### src/rtl/warp_dispatcher.sv
// rtl/warp_dispatcher.sv - kernel FIFO plus one-warp-at-a-time launch/retire sequencer
// Optional run watchdog enabled by defining WARP_WATCHDOG_EN.
package warp_dispatcher_pkg;
  typedef struct packed {
    logic [3:0]  warp_id;
    logic [31:0] start_pc;
    logic [15:0] thread_count;
  } kernel_t;
endpackage

module warp_dispatcher
  import warp_dispatcher_pkg::*;
#(
  parameter int QUEUE_DEPTH    = 4,
  parameter int RST_CYCLES     = 2,
  parameter int TIMEOUT_CYCLES = 1024
) (
  input  logic                         clk,
  input  logic                         rst,
  input  logic                         submit_valid,
  output logic                         submit_ready,
  input  kernel_t                      submit_kernel,
  input  logic                         flush,
  output kernel_t                      core_kernel,
  output logic                         core_rst,
  input  logic                         core_finished,
  input  logic [3:0]                   core_finished_warp_id,
  output logic                         done_valid,
  output logic [3:0]                   done_warp_id,
  output logic                         done_timeout,
  output logic                         busy,
  output logic [$clog2(QUEUE_DEPTH):0] queue_count,
  output logic [15:0]                  warps_retired
);

  localparam int AW = $clog2(QUEUE_DEPTH);
  localparam int CW = AW + 1;
  localparam int RW = $clog2(RST_CYCLES + 1);

  if (QUEUE_DEPTH < 2 || (QUEUE_DEPTH & (QUEUE_DEPTH - 1)) != 0 || RST_CYCLES < 1 ||
      TIMEOUT_CYCLES < 1 || TIMEOUT_CYCLES > 65535) begin : g_bad_params
    $error("warp_dispatcher: illegal parameter set");
  end

  typedef enum logic [1:0] {IDLE, CORE_RST, RUN, RETIRE} state_e;

  state_e        state_q, state_d;
  kernel_t       mem_q [QUEUE_DEPTH];
  logic [AW-1:0] wr_q, wr_d, rd_q, rd_d;
  logic [CW-1:0] cnt_q, cnt_d;
  logic [RW-1:0] rcnt_q, rcnt_d;
  kernel_t       kern_q, kern_d;
  logic          core_rst_q, core_rst_d;
  logic          done_valid_q, done_valid_d;
  logic          done_to_q, done_to_d;
  logic          to_pend_q, to_pend_d;
  logic [3:0]    done_id_q, done_id_d;
  logic [15:0]   retired_q, retired_d;
  logic          full, empty, push, pop, match;
`ifdef WARP_WATCHDOG_EN
  logic [15:0]   wd_q, wd_d;
`endif

  always_comb begin
    full         = (cnt_q == CW'(QUEUE_DEPTH));
    empty        = (cnt_q == '0);
    push         = submit_valid && !full && !flush;
    pop          = (state_q == IDLE) && !empty;
    match        = core_finished && (core_finished_warp_id == kern_q.warp_id);
    state_d      = state_q;
    wr_d         = wr_q;
    rd_d         = rd_q;
    cnt_d        = cnt_q;
    rcnt_d       = rcnt_q;
    kern_d       = kern_q;
    done_valid_d = 1'b0;
    done_id_d    = done_id_q;
    done_to_d    = done_to_q;
    to_pend_d    = to_pend_q;
    retired_d    = retired_q;
`ifdef WARP_WATCHDOG_EN
    wd_d         = wd_q;
`endif
    // flush beats a same-cycle push, but a same-cycle pop still launches its warp
    if (flush) begin
      wr_d  = '0;
      rd_d  = '0;
      cnt_d = '0;
    end else begin
      if (push) wr_d = wr_q + 1'b1;
      if (pop)  rd_d = rd_q + 1'b1;
      cnt_d = cnt_q + CW'(push) - CW'(pop);
    end
    case (state_q)
      IDLE: begin
        if (pop) begin
          kern_d    = mem_q[rd_q];
          to_pend_d = 1'b0;
          if (mem_q[rd_q].thread_count == '0) begin
            state_d = RETIRE;
          end else begin
            state_d = CORE_RST;
            rcnt_d  = '0;
          end
        end
      end
      CORE_RST: begin
        if (rcnt_q == RW'(RST_CYCLES)) begin
          state_d = RUN;
`ifdef WARP_WATCHDOG_EN
          wd_d    = '0;
`endif
        end else begin
          rcnt_d = rcnt_q + 1'b1;
        end
      end
      RUN: begin
        if (match) begin
          state_d = RETIRE;
`ifdef WARP_WATCHDOG_EN
        end else if (wd_q == 16'(TIMEOUT_CYCLES - 1)) begin
          state_d   = RETIRE;
          to_pend_d = 1'b1;
        end else begin
          wd_d = wd_q + 16'd1;
`endif
        end
      end
      RETIRE: begin
        state_d      = IDLE;
        done_valid_d = 1'b1;
        done_id_d    = kern_q.warp_id;
        done_to_d    = to_pend_q;
        retired_d    = retired_q + 16'd1;
      end
      default: state_d = IDLE;
    endcase
    core_rst_d = (state_d != RUN);
  end

  always_ff @(posedge clk) begin
    if (push) mem_q[wr_q] <= submit_kernel;
  end

  always_ff @(posedge clk or negedge rst) begin
    if (!rst) begin
      state_q      <= IDLE;
      wr_q         <= '0;
      rd_q         <= '0;
      cnt_q        <= '0;
      rcnt_q       <= '0;
      kern_q       <= '0;
      core_rst_q   <= 1'b1;
      done_valid_q <= 1'b0;
      done_id_q    <= 4'hF;
      done_to_q    <= 1'b0;
      to_pend_q    <= 1'b0;
      retired_q    <= '0;
`ifdef WARP_WATCHDOG_EN
      wd_q         <= '0;
`endif
    end else begin
      state_q      <= state_d;
      wr_q         <= wr_d;
      rd_q         <= rd_d;
      cnt_q        <= cnt_d;
      rcnt_q       <= rcnt_d;
      kern_q       <= kern_d;
      core_rst_q   <= core_rst_d;
      done_valid_q <= done_valid_d;
      done_id_q    <= done_id_d;
      done_to_q    <= done_to_d;
      to_pend_q    <= to_pend_d;
      retired_q    <= retired_d;
`ifdef WARP_WATCHDOG_EN
      wd_q         <= wd_d;
`endif
    end
  end

  assign submit_ready  = !full;
  assign core_kernel   = kern_q;
  assign core_rst      = core_rst_q;
  assign done_valid    = done_valid_q;
  assign done_warp_id  = done_id_q;
  assign done_timeout  = done_to_q;
  assign busy          = (state_q != IDLE) || !empty;
  assign queue_count   = cnt_q;
  assign warps_retired = retired_q;

endmodule

### config.mk
export PLATFORM = asap7
export DESIGN_NAME = warp_dispatcher
export DESIGN_NICKNAME = d
export VERILOG_FILES = /design/src/rtl/warp_dispatcher.sv
export SDC_FILE = /design/constraint.sdc
export NUM_CORES = 1
export LEC_CHECK = 0
export BUFFER_PORTS_ARGS = -buffer_cell BUFx2_ASAP7_75t_R
export CAP_MARGIN = 20
export CORE_MARGIN = 1.2
export CORE_UTILIZATION = 60
export CORNER = TC
export CTS_CLUSTER_SIZE = 40
export DETAILED_ROUTE_END_ITERATION = 8
export PLACE_DENSITY = 0.85
export SKIP_CTS_REPAIR_TIMING = 1
export SLEW_MARGIN = 5
export SYNTH_ARGS = -nofsm -noshare
export SYNTH_HDL_FRONTEND = slang
export SYNTH_SLANG_ARGS = --single-unit
### constraint.sdc
# times in ps, capacitances in fF
create_clock -name clk -period 830 [get_ports clk]
set_clock_uncertainty 5 [all_clocks]
set_input_delay 83 -clock clk [delete_from_list [all_inputs] [get_ports clk]]
set_output_delay 83 -clock clk [all_outputs]
set_load 2 [all_outputs]
==> run summary <==
The flow ran to the end, but the final reports show violations. The checks that failed: slew limit. The fraction of the yosys area taken by sequential cells is between 40% and 50%.

The pin count of the biggest net entering global routing came out at 140. Registers are responsible for 43.8% of the overall power. The total net switching power is about 0.00065 W. The number of max-capacitance violations reported is 0.

The worst setup path is of the flop to flop kind. The first-pass iteration count of the detailed router came out at 4. The cell area after synthesis came out at 189 um2. The clock network is responsible for between 10% and 20% of the overall power. The smallest clock period supported by the final layout is computed as 511 ps. The worst max-slew margin expressed relative to the limit came out at -42.0%. The final-stage net count came out at approximately 1700.

The biggest cell delay along the critical path came out at about 95 ps. In this run the critical register-to-register path is captured at queue_count[2]. Cells fill about two thirds of the core in the end. The starting density of the core is between 60% and 70%. The first element of the critical path is state_q[0].

The cell count after synthesis is around 1400. The cell depth of the worst min-delay path is 2. The CTS tree is built. The chip height is 20.1 um.

The worst register-to-register path begins at state_q[0]. The initial DRC count is 390. In this run the static leakage power is around 160 nW. The depth of the CTS H-tree came out at 2. On the critical path, the stage with the largest delay is an instance of DFFASRHQNx1. The routed layout has ~12000 vias. The number of buffers inserted by port buffering came out at between 100 and 150. Power spread over the standard cell area amounts to roughly 9800 mW/mm2. The count of yosys warnings during synthesis came out at 1. The slack of the critical path is around 320 ps. Combinational cells account for 40.5% of the total power. The total setup violations reported at the end of the flow came out at 0. For the final routed database, the setup TNS stands at 0 ps. The average routed wire per standard cell is 1.94 um. Setup repair after global routing left no endpoint under its margin.

The tightest min-delay check is of the input port to flop type. Measured in cells, the most critical reg-to-reg path has a length of 9. After detailed routing, the total wire length is roughly 3400 um. The later pin in the worst-skew pair is clocked with a latency of about 93 ps. The maximum fanout along the worst path came out at 35.

The weighted congestion at the end of routability-driven global placement came out at 0.534. The worst setup path is captured at a flop. Timing would allow up to 1960 MHz. The clock edge transition at the registers on the reported setup and hold paths came out at 16 ps. The maximum clock insertion buffer count is 3. The count of inserted antenna diode cells is 0. The area of the placeable core is between 300 and 400 um2.

The clock net in this run drives a total of 293 sinks. The worst voltage drop across the vdd grid is around 0.0026 V. The switching fraction of total power came out at roughly a third. The internal reg-to-reg setup slack came out at 319 ps.

The total congestion overflow after global routing came out at 0. In the finished design, the share of the clock period the worst path needs comes to around 62%. The final max-slew violation count came out at roughly 100. The number of register bits inferred by synthesis came out at just under 300. Before CTS, the worst setup slack after placement is approximately 340 ps.

The count of unique library cells instantiated by Yosys is 27. The area share of the largest cell type after synthesis is 32.1%. The sort of element at the start of the critical path is a flop. The final hold violation count is 0. Walking the worst path, the cells encountered are NAND2x1, OR2x2, BUFx3, NOR2x1, OAI21x1, FAx1, XNOR2x2, XNOR2x2, AND2x2. The via count of the first global-routing pass is about 12000.

Among the stages of the critical path, the cell type that occurs most often is XNOR2x2. roughly 140 I/O pins were placed. The area growth from synthesis to layout is 10.7%. The DRC violations left is 0. The arrival time of the worst setup path is just under 600 ps.

The cell type with the largest total area after synthesis is DFFHQNx1. Detailed placement finished with a half-perimeter wire length of 2180 um. At the pin with the least slew margin, the transition time is 454 ps. The global-route wire length before repair came out at 5500 um. The area enclosed by the die boundary is 406 um2. For the worst setup path, the data required time is around 900 ps. The clock root buffer master is BUFx4.

The floorplan has 65 rows. The total power consumption of the routed design is slightly above 0.002 W. Dividing the synthesized area by the synthesized cell count gives between 0.1 and 0.15 um2. In this run the worst setup path terminates at queue_count[2]. Using the TritonRoute via totals, the vias-per-cell ratio works out to 7.00. In the post-synthesis netlist, the biggest area contributors are DFFHQNx1 (32%), DFFASRHQNx1 (17%), NOR2x1 (10%). The ratio of cells with drive above 1 in the final layout came out at approximately a quarter. Measured along the x axis, the die boundary spans about 20 um. The internal power came out at around 0.0014 W. The number of buffers created by CTS is 35. The overall track demand over capacity in global routing is between 10% and 20%. The number of nets with antenna violations after routing is 0.
synthesized netlist by cell type:
cell	count
AOI22x1	1
OR5x1	6
DFFASRHQNx1	85
OR4x1	12
OR2x2	10
OA21x2	57
BUFx3	1
OA211x2	100
INVx1	187
DFFHQNx1	208
AND2x2	9
BUFx4f	1
NAND2x1	116
FAx1	1
OAI21x1	12
OR3x1	58
TIELOx1	1
TIEHIx1	1
AND4x1	3
XNOR2x1	2
BUFx2	95
XNOR2x2	16
NOR2x1	216
AO21x1	215
XOR2x2	4
AND3x1	10
AOI211x1	1
cells in the final DEF (no fill, tap or decap), types with 10 or more instances in the layout:
master       instances
NOR2x1             216
AO21x1             215
DFFHQNx1           208
INVx1              187
BUFx2              156
NAND2x1            116
OA211x2            100
DFFASRHQNx1         85
TIEHIx1             85
OR3x1               58
OA21x2              57
BUFx8               32
XNOR2x2             16
OAI21x1             12
OR4x1               12
AND3x1              10
OR2x2               10
BUFx3               10
state kept, by name (all words and copies together), names as in the netlist:
name	flops
mem_q	208
done_valid	1
warps_retired	16
queue_count	3
rd_q	2
done_warp_id	4
state_q	2
rcnt_q	2
core_kernel	52
core_rst	1
wr_q	2
kinds of logic after synthesis:
kind of cell / after synthesis / synth area share, %
adder cells (fa/ha/maj): 1 / 0.108
AO/OA/AOI/OAI: 386 / 20.1
buffers and inverters: 284 / 8.10
XOR/XNOR: 22 / 1.88
flip-flops: 293 / 49.2
other: 2 / 0.0463
AND/OR/NAND/NOR: 440 / 20.6
worst min-delay path by stage:
| stage | startpoint | end | slack, ps |
|---|---|---|---|
| 2_1_floorplan | rst | core_rst | 51 |
| 3_5_place_dp | mem_q[0][8] | mem_q[0][8] | 65 |
| 3_3_place_gp | mem_q[2][7] | mem_q[2][7] | 66 |
| 5_1_grt | submit_kernel[20] | mem_q[3][20] | 4 |
| 4_1_cts | flush | rd_q[1] | 2 |
| 6_report | submit_kernel[18] | mem_q[3][18] | 10 |
final cells by class:
cell class                      instances  area, um2
Clock buffer                           62       8.31
Clock inverter                          1     0.0437
Fill cell                            1574        101
Inverter                              187       8.19
Multi-Input combinational cell        849       80.7
Sequential cell                       293       92.9
Tap cell                              130       3.79
Tie cell                               86       3.76
Timing Repair Buffer                  153       11.5
per-stage QoR:
stage | hold slack, ps | std cells | instance area [um2]
6_report | 9.73 | 1761 | 209
2_1_floorplan | 51.3 | 1512 | 193
5_1_grt | 4.49 | 1761 | 209
3_3_place_gp | 65.6 | 1696 | 201
4_1_cts | 1.92 | 1759 | 209
3_5_place_dp | 65.4 | 1696 | 201
per-layer routing:
layer	wire length [um]	vias to the layer above	global-route usage (%)	part of all wire (%)
M6	0	0	0	0
M1	-	4891	-	-
M4	367	130	2.42	11
M3	1660	715	20.6	49
M5	138	0	2.80	4.0
M7	0	-	0	0
M2	1250	6592	23.2	37
power groups by stage:
stage | Combinational (W) | Sequential (W) | Clock (W)
after floorplan | 0.000716 | 0.000890 | 0
after global placement | 0.000812 | 0.000903 | 0
after detailed placement | 0.000823 | 0.000906 | 0
after CTS | 0.000827 | 0.000894 | 0.000324
after global routing | 0.000869 | 0.000905 | 0.000337
final | 0.000827 | 0.000894 | 0.000321
critical path: cells and delay by family, from the launching register on:
kind / cells / cell delay (ps)
compound gates: 1 / 26
xor+xnor: 2 / 60
fa+ha+maj: 1 / 24
buf+inv: 1 / 68
flops: 1 / 95
simple gates: 4 / 181
Power figures use the tool's default switching activity.
